### src/rtl/timer_axi.sv
// 32-bit down-counting timer with an AXI4-Lite slave register interface.
// Supports one-shot/periodic counting, compare, input capture, external
// event counting, PWM, a zero-event trigger pulse and a level interrupt.
//
// Write FSM state | meaning
//   W_IDLE        | waiting for awvalid
//   W_AW          | awready high, address accepted on awvalid
//   W_W           | wready high, register updated on wvalid
//   W_B           | bvalid high until bready
// Read FSM state  | meaning
//   R_IDLE        | waiting for arvalid
//   R_AR          | arready high, rdata latched on arvalid
//   R_DATA        | rvalid high until rready
module timer_axi #(
    parameter int SYNC_STAGES = 2
) (
    input  logic        aclk,
    input  logic        aresetn,
    input  logic [31:0] awaddr,
    input  logic [2:0]  awprot,
    input  logic        awvalid,
    output logic        awready,
    input  logic [31:0] wdata,
    input  logic [3:0]  wstrb,
    input  logic        wvalid,
    output logic        wready,
    output logic [1:0]  bresp,
    output logic        bvalid,
    input  logic        bready,
    input  logic [31:0] araddr,
    input  logic [2:0]  arprot,
    input  logic        arvalid,
    output logic        arready,
    output logic [31:0] rdata,
    output logic [1:0]  rresp,
    output logic        rvalid,
    input  logic        rready,
    input  logic        ext_meas_i,
    input  logic        capture_i,
    output logic        pwm_o,
    output logic        trigger_o,
    output logic        irq
);

    typedef enum logic [1:0] {W_IDLE, W_AW, W_W, W_B} w_state_t;
    typedef enum logic [1:0] {R_IDLE, R_AR, R_DATA}    r_state_t;

    w_state_t w_state, w_next;
    r_state_t r_state, r_next;
    logic [2:0]  w_sel;
    logic [3:0]  ctrl;
    logic [31:0] load, count, capture, cmp;
    logic [2:0]  stat, int_en;
    logic [SYNC_STAGES-1:0] ext_sync, cap_sync;
    logic ext_prev, cap_prev;
    logic [31:0] rd_mux;
    logic [31:0] ctrl_wval, load_wval, int_en_wval, cmp_wval;
    logic wr_fire, ctrl_wr, en_start, run, tick, zero_evt, cmp_evt;
    logic ext_rise, cap_rise;
    logic [2:0] stat_clr, stat_set;
    logic unused_ok;

    function automatic logic [31:0] apply_strb(input logic [31:0] old_val,
                                               input logic [31:0] new_val,
                                               input logic [3:0]  strb);
        logic [31:0] res;
        for (int b = 0; b < 4; b++)
            res[b*8 +: 8] = strb[b] ? new_val[b*8 +: 8] : old_val[b*8 +: 8];
        return res;
    endfunction

    assign bresp = 2'b00;
    assign rresp = 2'b00;
    assign irq   = |(stat & int_en);
    assign unused_ok = ^{awprot, arprot, awaddr[31:5], awaddr[1:0],
                         araddr[31:5], araddr[1:0]};

    // Write and read state registers.
    always_ff @(posedge aclk or negedge aresetn) begin
        if (!aresetn) begin
            w_state <= W_IDLE;
            r_state <= R_IDLE;
        end else begin
            w_state <= w_next;
            r_state <= r_next;
        end
    end

    // Write channel next state and handshake outputs.
    always_comb begin
        w_next  = w_state;
        awready = 1'b0;
        wready  = 1'b0;
        bvalid  = 1'b0;
        case (w_state)
            W_IDLE: if (awvalid) w_next = W_AW;
            W_AW: begin
                awready = 1'b1;
                if (awvalid) w_next = W_W;
            end
            W_W: begin
                wready = 1'b1;
                if (wvalid) w_next = W_B;
            end
            default: begin
                bvalid = 1'b1;
                if (bready) w_next = W_IDLE;
            end
        endcase
    end

    // Read channel next state and handshake outputs.
    always_comb begin
        r_next  = r_state;
        arready = 1'b0;
        rvalid  = 1'b0;
        case (r_state)
            R_IDLE: if (arvalid) r_next = R_AR;
            R_AR: begin
                arready = 1'b1;
                if (arvalid) r_next = R_DATA;
            end
            default: begin
                rvalid = 1'b1;
                if (rready) r_next = R_IDLE;
            end
        endcase
    end

    // Read data decode.
    always_comb begin
        rd_mux = 32'd0;
        case (araddr[4:2])
            3'd0: rd_mux = {28'd0, ctrl};
            3'd1: rd_mux = load;
            3'd2: rd_mux = count;
            3'd3: rd_mux = {29'd0, stat};
            3'd4: rd_mux = {29'd0, int_en};
            3'd5: rd_mux = capture;
            3'd6: rd_mux = cmp;
            default: rd_mux = 32'd0;
        endcase
    end

    // Latch write address and read data at their address handshakes.
    always_ff @(posedge aclk or negedge aresetn) begin
        if (!aresetn) begin
            w_sel <= 3'd0;
            rdata <= 32'd0;
        end else begin
            if (w_state == W_AW && awvalid) w_sel <= awaddr[4:2];
            if (r_state == R_AR && arvalid) rdata <= rd_mux;
        end
    end

    // Input synchronizers with rising-edge history.
    always_ff @(posedge aclk or negedge aresetn) begin
        if (!aresetn) begin
            ext_sync <= '0;
            cap_sync <= '0;
            ext_prev <= 1'b0;
            cap_prev <= 1'b0;
        end else begin
            ext_sync <= {ext_sync[SYNC_STAGES-2:0], ext_meas_i};
            cap_sync <= {cap_sync[SYNC_STAGES-2:0], capture_i};
            ext_prev <= ext_sync[SYNC_STAGES-1];
            cap_prev <= cap_sync[SYNC_STAGES-1];
        end
    end

    assign ext_rise = ext_sync[SYNC_STAGES-1] & ~ext_prev;
    assign cap_rise = cap_sync[SYNC_STAGES-1] & ~cap_prev;

    assign wr_fire     = (w_state == W_W) && wvalid;
    assign ctrl_wr     = wr_fire && (w_sel == 3'd0);
    assign ctrl_wval   = apply_strb({28'd0, ctrl}, wdata, wstrb);
    assign load_wval   = apply_strb(load, wdata, wstrb);
    assign int_en_wval = apply_strb({29'd0, int_en}, wdata, wstrb);
    assign cmp_wval    = apply_strb(cmp, wdata, wstrb);

    // Writing EN=0 halts counting at the very edge the write lands.
    assign en_start = ctrl_wr & ctrl_wval[0] & ~ctrl[0];
    assign run      = ctrl[0] & ~(ctrl_wr & ~ctrl_wval[0]);
    assign tick     = run & (ctrl[3] ? ext_rise : 1'b1);
    assign zero_evt = tick & (count == 32'd0);
    assign cmp_evt  = tick & (count == cmp);
    assign stat_clr = (wr_fire && w_sel == 3'd3) ? (wdata[2:0] & {3{wstrb[0]}}) : 3'd0;
    assign stat_set = {cap_rise, cmp_evt, zero_evt};

    // Register file, counter, status and registered outputs.
    always_ff @(posedge aclk or negedge aresetn) begin
        if (!aresetn) begin
            ctrl      <= 4'd0;
            load      <= 32'd0;
            count     <= 32'd0;
            stat      <= 3'd0;
            int_en    <= 3'd0;
            capture   <= 32'd0;
            cmp       <= 32'd0;
            trigger_o <= 1'b0;
            pwm_o     <= 1'b0;
        end else begin
            if (ctrl_wr)
                ctrl <= ctrl_wval[3:0];
            else if (zero_evt && !ctrl[1])
                ctrl[0] <= 1'b0;
            if (wr_fire && w_sel == 3'd1) load   <= load_wval;
            if (wr_fire && w_sel == 3'd4) int_en <= int_en_wval[2:0];
            if (wr_fire && w_sel == 3'd6) cmp    <= cmp_wval;

            if (en_start)
                count <= load;
            else if (tick) begin
                if (count == 32'd0)
                    count <= ctrl[1] ? load : count;
                else
                    count <= count - 32'd1;
            end

            stat <= (stat & ~stat_clr) | stat_set;
            if (cap_rise) capture <= count;
            trigger_o <= zero_evt;
            pwm_o     <= ctrl[0] & ctrl[2] & (count < cmp);
        end
    end

endmodule

### config.mk
export PLATFORM = ihp-sg13g2
export DESIGN_NAME = timer_axi
export DESIGN_NICKNAME = d
export VERILOG_FILES = /design/src/rtl/timer_axi.sv
export SDC_FILE = /design/constraint.sdc
export NUM_CORES = 1
export LEC_CHECK = 0
export ABC_AREA = 1
export BUFFER_PORTS_ARGS = -buffer_cell sg13g2_buf_2
export CAP_MARGIN = 20
export CELL_PAD_IN_SITES_DETAIL_PLACEMENT = 1
export CELL_PAD_IN_SITES_GLOBAL_PLACEMENT = 1
export CORE_MARGIN = 22
export CORE_UTILIZATION = 45
export CTS_CLUSTER_SIZE = 8
export DETAILED_ROUTE_END_ITERATION = 16
export PLACE_DENSITY = 0.85
export SLEW_MARGIN = 30
export SYNTH_ARGS = -nofsm -noshare
export SYNTH_HDL_FRONTEND = slang
export SYNTH_SLANG_ARGS = --single-unit
### constraint.sdc
create_clock -name aclk -period 2.7 [get_ports aclk]
set_input_delay 0.54 -clock aclk [delete_from_list [all_inputs] [get_ports aclk]]
set_output_delay 0.54 -clock aclk [all_outputs]
set_load 0.01 [all_outputs]
==> results of run 1 <==
[layout make-up]
cell class / instances / share of cell area [%]
inverters: 142 / 3.845
multi-input cells: 799 / 35.01
clock buffers: 49 / 7.465
repair buffers: 208 / 8.366
clock inverters: 7 / 0.1891
flip-flops and latches: 185 / 44.98
tie cells: 4 / 0.1441
[power groups by stage]
stage                     Clock [W]  Combinational (W)  Sequential (W)
final                       0.00265            0.00271         0.00543
after global placement            0            0.00255         0.00543
after detailed placement          0            0.00267         0.00546
after floorplan                   0            0.00200         0.00527
after global routing        0.00279            0.00307         0.00552
after CTS                   0.00267            0.00272         0.00543
[logic make-up after synthesis]
group	count (synthesis)
AO/OA/AOI/OAI	255
buffers and inverters	227
flip-flops	185
other	1
multiplexers	4
AND/OR/NAND/NOR	523
XOR/XNOR	17
[synth_stat cells]
cell / instances
nor2_2: 1
a221oi_1: 36
inv_1: 141
inv_2: 1
and4_1: 1
nand2_1: 309
nor4_1: 6
buf_4: 4
a22oi_1: 36
nand4_1: 10
buf_1: 67
a21o_1: 11
xnor2_1: 17
dfrbpq_1: 185
nor2_1: 81
o21ai_1: 122
nor3_1: 16
nand3b_1: 2
nor3_2: 3
nand2_2: 8
nand2b_1: 12
buf_8: 8
nor2b_1: 12
nand3_1: 56
and2_1: 5
tielo: 1
buf_2: 6
a21oi_1: 50
mux2_1: 4
and3_1: 1
[metrics by stage]
step                instance area [um2]  util, %  hold WS [ps]  setup WS [ps]  total power [W]
floorplan                         17710        -         183.6          811.5         0.007272
global placement                  18610    47.87         185.1          437.5         0.007982
detailed placement                18610    47.87         186.2          355.2         0.008131
CTS                               20150    51.83         193.8          293.1          0.01081
global route                      20150    51.83         198.8          51.72          0.01138
finish                            20150    51.83         192.1          278.7          0.01079
[per-layer routing]
| metal | GRT usage [%] | up-vias |
|---|---|---|
| Metal1 | - | 4476 |
| Metal2 | 24.87 | 4215 |
| Metal3 | 14.47 | 239 |
| Metal4 | 0.1122 | 4 |
| Metal5 | 0 | - |
[worst min-delay path by stage]
stage | startpoint | endpoint | slack [ps]
2_1_floorplan | cap_sync[0] | cap_sync[1] | 180
3_3_place_gp | cap_sync[0] | cap_sync[1] | 190
3_5_place_dp | cap_sync[0] | cap_sync[1] | 190
4_1_cts | cap_sync[0] | cap_sync[1] | 190
5_1_grt | cap_sync[0] | cap_sync[1] | 200
6_report | cap_sync[0] | cap_sync[1] | 190
[sequential cells by signal (all words and copies together) (netlist names), 3 cells and up]
name     flops
ctrl         4
count       32
stat         3
int_en       3
load        32
rdata       32
w_sel        3
capture     32
cmp         32
[critical path, cell delays in order, from the launching register on]
cell and delay (ps):
dfrbpq_1 230, inv_1 120, nand4_1 210, nor3_2 190
nand3_1 170, nor3_1 210, nand3_1 160, nor3_1 190
nand3_1 230, nand2_2 120, buf_1 220, nand2_1 100
nand2_1 60, nand2_1 60, nand2_1 50
==> reports/results.txt, run 1 <==
status - complete, but fails checks
violated checks - max-fanout violations
Sw Pwr - 0.003026 W
CP endpoint kind - register
Critical Path End - count[8]
Worst R2R Path Depth - 14
hpwl dp - 32.39 mm
PortBufs - 90
Hold WC Path Type - register to register
maxcap violations - 0
Starting Density - 45.50%
synth-to-layout area growth - 13.92%
DR DRC count - 0
# resized after CTS - 0
placed cells - 1,338
DIE AREA - 58,690 um2
Metal2 Wirelength - 22.57 mm
Max Slew Vio Count - 0
Clock Sinks - 185
max-fanout violation count - 1
Crit Reg-Reg Endpoint - count[8]
CP Max Fanout - 8
post-CTS setup buffers - 0
R2R setup slack - 280 ps
Rows - 52
GRT Overall Usage - 9.571%
WP data arrival - 2670 ps
pin count of the biggest net entering global routing - 17
largest family of logic cells by synthesized area - simple AND/OR/NAND/NOR gates
initial DRC count - 484
Worst Hold Depth - 0
Synth Instances - 1,212
Synth cell types - 30
worst skew pair latency - 370 ps
register area - 9063 um2
clock buffer depth - 3
Comb pwr share - 25.1%
clock power share - 24.6%
XOR/XNOR Fraction of Synth Area - 1.395%
Core ar. - 38,870 um2
H-tree lvl count - 5
Fin. Hold Viols - 0
CP Class - register to register
Peak supply drop - 7076 uV
Int Power - 0.007760 W
Lkg Pwr - 1140 nW
simple-gate share of the synthesized area - 23.30%
Taps Inserted - 0
drt pass-1 iters - 5
Seq/Total Area, Yosys - 51.25%
Routed WL per cell - 30.29 um
Die Span Y - 242.3 um
Synth Cell Area - 17,690 um2
FILL cells - 2,691
DR WL Metal4 - 1.533 mm
Placer Congestion - 0.5146
CTS tree - built
Fmax - 413.0 MHz
syn_area_per_cell - 14.59 um2
diode count - 0
# hold bufs at CTS - 0
Synthesis Warnings - 1
Worst Path Required - 2950 ps
GRT overflow - 0
commonest non-fill, non-tap cells in the layout - nand2_1, dfrbpq_1, inv_1
vias in the first global route - 9,126
final wirelength - 42.23 mm
worst slew pin tran - 553.5 ps
die width - 242.3 um
Synth area leaders - dfrbpq_1, nand2_1, o21ai_1
Layout Cells excl Fill - 1,394
Worst slew margin - 77.93%
highest routed layer - Metal5
RSZ-0062 raised after global routing - false
final worst path period need - 2421 ps
post-DR vias/cell - 6.409
ANT nets after route - 0
Final Cycle Share - 89.68%
post-synth top area share - 51.25%
CTS clk-pin slew, worst paths - 30 ps
share of cells above drive strength 1 - 11.41%
crit path from - count[2]
endpoints failing setup - 0
Power Dens Cells - 535.4 nW/um2
Compound-Gate Fraction of Synth Area - 14.78%
first-pass GRT wire length - 65.23 mm
post-synthesis mux area share - 0.4104%
vias - 8,934
setup tns final - 0 ps
Sw Share - 28.05%
Multi-input gate area - 7054 um2
Synth area leader - dfrbpq_1
Post-layout nets - 1,504
FF+latch count, synth - 185
FF-to-FF Start - count[2]
initial antenna violation count - 0
Worst Skew - 5.119 ps
most common cell after layout, fill and taps aside - nand2_1
Seq pwr share - 50.4%
CTS buffer count - 49
root buf cell - buf_8
WL Metal3 - 18.10 mm
IO Count - 159
Worst setup SP type - register
No activity file was read; power rests on OpenSTA's default activity.
==> run 2: changes to the inputs <==
Settings changed: RECOVER_POWER set to 50.
==> run 2 against run 1 <==
  * The run still ends with max-fanout violations unresolved
  * Combinational power is essentially flat
  * Global-route usage is the same
  * Sequential power is essentially flat
  * Critical path type unchanged
  * Largest cell class unchanged
  * Highest routed layer unchanged
==> reports/results.txt, run 2 (synthesis gave the netlist of run 1 again) <==
Final Hold Slack - 192.1 ps
Placer Congestion - 0.5146
# resized after CTS - 0
die width - 242.3 um
CP endpoint kind - register
IO Count - 159
Worst setup SP type - register
Power Dens Cells - 535.4 nW/um2
Final Cycle Share - 89.57%
critical path's largest stage delay - 230 ps
drt pass-1 iters - 5
initial DRC count - 483
ANT nets after route - 0
status - complete, but fails checks
final worst path period need - 2418 ps
commonest non-fill, non-tap cells in the layout - nand2_1, dfrbpq_1, inv_1
Core ar. - 38,870 um2
PortBufs - 90
CTS clk-pin slew, worst paths - 30 ps
WP data arrival - 2670 ps
Fmax - 413.5 MHz
Routed WL per cell - 30.28 um
pin count of the biggest net entering global routing - 17
CP Class - register to register
CP cell instances - inv_1, nand4_1, nor3_2, nand3_1, nor3_1, nand3_1, nor3_1, nand3_1, nand2_2, buf_1, nand2_1, nand2_1, nand2_1, nand2_1
Post-layout nets - 1,504
maxcap violations - 0
Setup WS post-layout - 281.6 ps
DR DRC count - 0
Taps Inserted - 0
Max Slew Vio Count - 0
RSZ-0062 raised after global routing - false
dpl ws - 355.2 ps
first-pass GRT wire length - 65.23 mm
Util after Layout - 51.83%
Rows - 52
Die Span Y - 242.3 um
vias - 8,930
overall power - 0.01079 W
Worst Skew - 5.115 ps
final wirelength - 42.21 mm
synth-to-layout area growth - 13.90%
worst skew pair latency - 370 ps
most frequent CP cell - nand2_1
Fin. Hold Viols - 0
Starting Density - 45.50%
GRT Overall Usage - 9.571%
CTS buffer count - 49
Peak supply drop - 7075 uV
# hold bufs at CTS - 0
Hold WC Path Type - register to register
worst slew pin tran - 554.1 ps
most common cell after layout, fill and taps aside - nand2_1
DIE AREA - 58,690 um2
GRT overflow - 0
initial antenna violation count - 0
diode count - 0
Worst slew margin - 77.90%
CTS tree - built
post-DR vias/cell - 6.406
vias in the first global route - 9,126
share of cells above drive strength 1 - 11.26%
setup tns final - 0 ps
Worst Path Required - 2950 ps
clock buffer depth - 3
Clock Sinks - 185
CP Max Fanout - 8
Max stage delay cell, worst path - dfrbpq_1
hpwl dp - 32.39 mm
violated checks - max-fanout violations
max-fanout violation count - 1
endpoints failing setup - 0
post-CTS setup buffers - 0
H-tree lvl count - 5
root buf cell - buf_8
Lkg Pwr - 1140 nW
## run 2: critical path, delay by kind of cell (launching register included)
family,cells,cell delay [ps]
buffers and inverters,2,340
and+or+nand+nor,12,1740
DFF,1,230
## run 2: where the power goes
part	switching [W]	internal (W)
Combinational	0.00165	0.00106
Clock	0.000881	0.00177
Sequential	0.000497	0.00493
Total	0.00303	0.00776
## run 2: area by class of cell
cell class / instances / area [um2]
fillers: 2692 / 18730
flip-flops and latches: 185 / 9063
multi-input cells: 799 / 7054
repair buffers: 208 / 1682
clock buffers: 49 / 1504
inverters: 142 / 774.7
clock inverters: 7 / 38.10
tie cells: 4 / 29.03
## run 2: final timing paths
check,to,from,slack [ps],cells after the start
setup / recovery,count[8],count[2],280,14
hold / removal,cap_sync[1],cap_sync[0],190,0
setup reg to reg,count[8],count[2],280,14
hold reg to reg,cap_sync[1],cap_sync[0],190,0
max in group asynchronous,rdata[6],aresetn,1380,4
min in group asynchronous,r_state[1],aresetn,650,2
## run 2: layer usage
metal   part of all wire, %  wire [um]  track usage [%]
Metal5                0.054         23                0
Metal4                  3.8       1586           0.1122
Metal3                   43      18070            14.47
Metal2                   53      22530            24.87
## run 2: metrics by stage
step | instances | cell area, um2
6_report | 1394 | 20150
5_1_grt | 1394 | 20150
4_1_cts | 1394 | 20150
3_5_place_dp | 1338 | 18610
3_3_place_gp | 1338 | 18610
2_1_floorplan | 1215 | 17710
==> run 3: changes to the inputs <==
Settings changed: CELL_PAD_IN_SITES_DETAIL_PLACEMENT 1 to unset, CELL_PAD_IN_SITES_GLOBAL_PLACEMENT 1 to unset, CORE_UTILIZATION 45 to 59, CTS_BUF_LIST set to sg13g2_buf_4, PLACE_DENSITY 0.85 to 0.87.
==> run 3 against run 2 <==
  * The run still ends with max-fanout violations unresolved
  * Critical path depth stayed put
  * Flip-flop and latch count did not move
  * Count of clock-buffer cells in the layout unchanged
  * Maximum frequency rose by 4.0%
  * Highest routed layer unchanged
  * First-iteration DRC count up 17%
  * Critical endpoint is now count[5]
  * Sequential share of layout area grew 2.0 points
  * Largest cell class unchanged
==> reports/results.txt, run 3 (synthesis gave the netlist of run 1 again) <==
Worst slew margin - 82.35%
RSZ-0062 raised after global routing - false
CP Max Fanout - 8
Worst Skew - 21.13 ps
GRT overflow - 0
DR WL Metal4 - 2.327 mm
Hold WC Path Type - register to register
# resized after CTS - 0
Fmax - 430.1 MHz
Post-layout nets - 1,494
DR DRC count - 0
Taps Inserted - 0
violated checks - max-fanout violations
die width - 217.1 um
first-pass GRT wire length - 57.23 mm
highest routed layer - Metal5
register area - 9063 um2
endpoints failing setup - 0
hpwl dp - 28.66 mm
Placer Congestion - 0.5266
WP data arrival - 2620 ps
vias - 8,861
commonest non-fill, non-tap cells in the layout - nand2_1, dfrbpq_1, inv_1
Peak supply drop - 7500 uV
Comb pwr share - 27.9%
H-tree lvl count - 5
Sw Pwr - 0.002715 W
Final Hold Slack - 197.3 ps
clock power share - 14.3%
Max Slew Vio Count - 0
Multi-input gate area - 7054 um2
CTS tree - built
diode count - 0
CP cell instances - inv_1, nand4_1, nor3_2, nand3_1, nor3_1, nand3_1, nor3_1, nand3_1, nand2_2, buf_1, nand2_1, nand2_1, nand2_1, nand2_1
Seq pwr share - 57.8%
HP Start - ext_sync[0]
vias in the first global route - 8,628
pin count of the biggest net entering global routing - 17
Sw Share - 29.07%
CTS clk-pin slew, worst paths - 50 ps
GRT Overall Usage - 10.28%
final wirelength - 36.78 mm
max-fanout violation count - 1
WL Metal3 - 16.10 mm
DIE AREA - 47,150 um2
Worst R2R Path Depth - 14
Final Cycle Share - 86.12%
setup tns final - 0 ps
Hold Crit Endpoint - ext_sync[1]
Power Dens Cells - 484.6 nW/um2
final worst path period need - 2325 ps
Worst Path Required - 3000 ps
Lkg Pwr - 722.4 nW
Max stage delay cell, worst path - dfrbpq_1
most frequent CP cell - nand2_1
Core ar. - 29,390 um2
clock buffer depth - 3
Worst Hold Depth - 0
# hold bufs at CTS - 0
CTS buffer count - 49
Crit Reg-Reg Endpoint - count[5]
CP endpoint kind - register
most common cell after layout, fill and taps aside - nand2_1
ANT nets after route - 0
R2R setup slack - 370 ps
Worst setup SP type - register
Fin. Hold Viols - 0
Clock Sinks - 185
root buf cell - buf_4
Routed WL per cell - 26.58 um
Metal2 Wirelength - 18.26 mm
IO Count - 159
Int Power - 0.006624 W
drt pass-1 iters - 5
FILL cells - 1,485
worst slew pin tran - 442.6 ps
worst skew pair latency - 420 ps
Rows - 45
post-CTS setup buffers - 0
initial antenna violation count - 0
share of cells above drive strength 1 - 11.05%
post-DR vias/cell - 6.402
overall power - 0.009339 W
CP Class - register to register
maxcap violations - 0
critical path's largest stage delay - 240 ps
Die Span Y - 217.1 um
FF-to-FF Start - count[3]
Starting Density - 60.17%
PortBufs - 90
synth-to-layout area growth - 8.966%
status - complete, but fails checks
initial DRC count - 566
[run 3: cell types whose count changed in the layout (fill, tap and decap cells not counted)]
cell and delta:
buf_1 -6, buf_2 -4, buf_4 +49, buf_16 -16, buf_8 -33
[run 3: worst max path at each step]
stage / from / to / slack [ps] / cells past startpoint
3_3_place_gp: count[3] / count[22] / 540 / 13
4_1_cts: count[3] / count[5] / 430 / 14
2_1_floorplan: count[1] / count[22] / 810 / 16
6_report: count[3] / count[5] / 370 / 14
5_1_grt: count[2] / count[5] / 150 / 14
3_5_place_dp: count[3] / count[7] / 460 / 14
[run 3: critical path, delay by kind of cell, from the launching register on]
family / cells / cell delay [ps]
buf+inv: 2 / 300
simple gates: 12 / 1640
flops: 1 / 240
[run 3: stage by stage]
step / instance area, um2 / utilization (%) / std cells / worst slack, ps
2_1_floorplan: 17710 / - / 1215 / 811.5
3_3_place_gp: 18530 / 63.06 / 1328 / 544.4
3_5_place_dp: 18530 / 63.06 / 1328 / 462.5
4_1_cts: 19280 / 65.60 / 1384 / 434.5
5_1_grt: 19270 / 65.57 / 1384 / 152.6
6_report: 19270 / 65.57 / 1384 / 374.8
[run 3: area by class of cell]
| type | instances | area share [%] |
|---|---|---|
| clock inverter | 7 | 0.1977 |
| timing repair buffer | 198 | 8.313 |
| tie | 4 | 0.1506 |
| inverter | 142 | 4.020 |
| sequential | 185 | 47.02 |
| multi-input combinational | 799 | 36.60 |
| clock buffer | 49 | 3.690 |
[run 3: power groups by stage]
stage / combinational (W) / sequential, W / clock (W)
floorplan: 0.00200 / 0.00527 / 0
global placement: 0.00250 / 0.00542 / 0
detailed placement: 0.00260 / 0.00544 / 0
CTS: 0.00263 / 0.00540 / 0.00133
global route: 0.00311 / 0.00551 / 0.00145
finish: 0.00260 / 0.00540 / 0.00134
[run 3: routing by layer]
| metal | track usage (%) | vias to the layer above |
|---|---|---|
| Metal3 | 16.05 | 333 |
| Metal1 | - | 4439 |
| Metal4 | 0.4571 | 17 |
| Metal5 | 0 | - |
| Metal2 | 25.75 | 4072 |
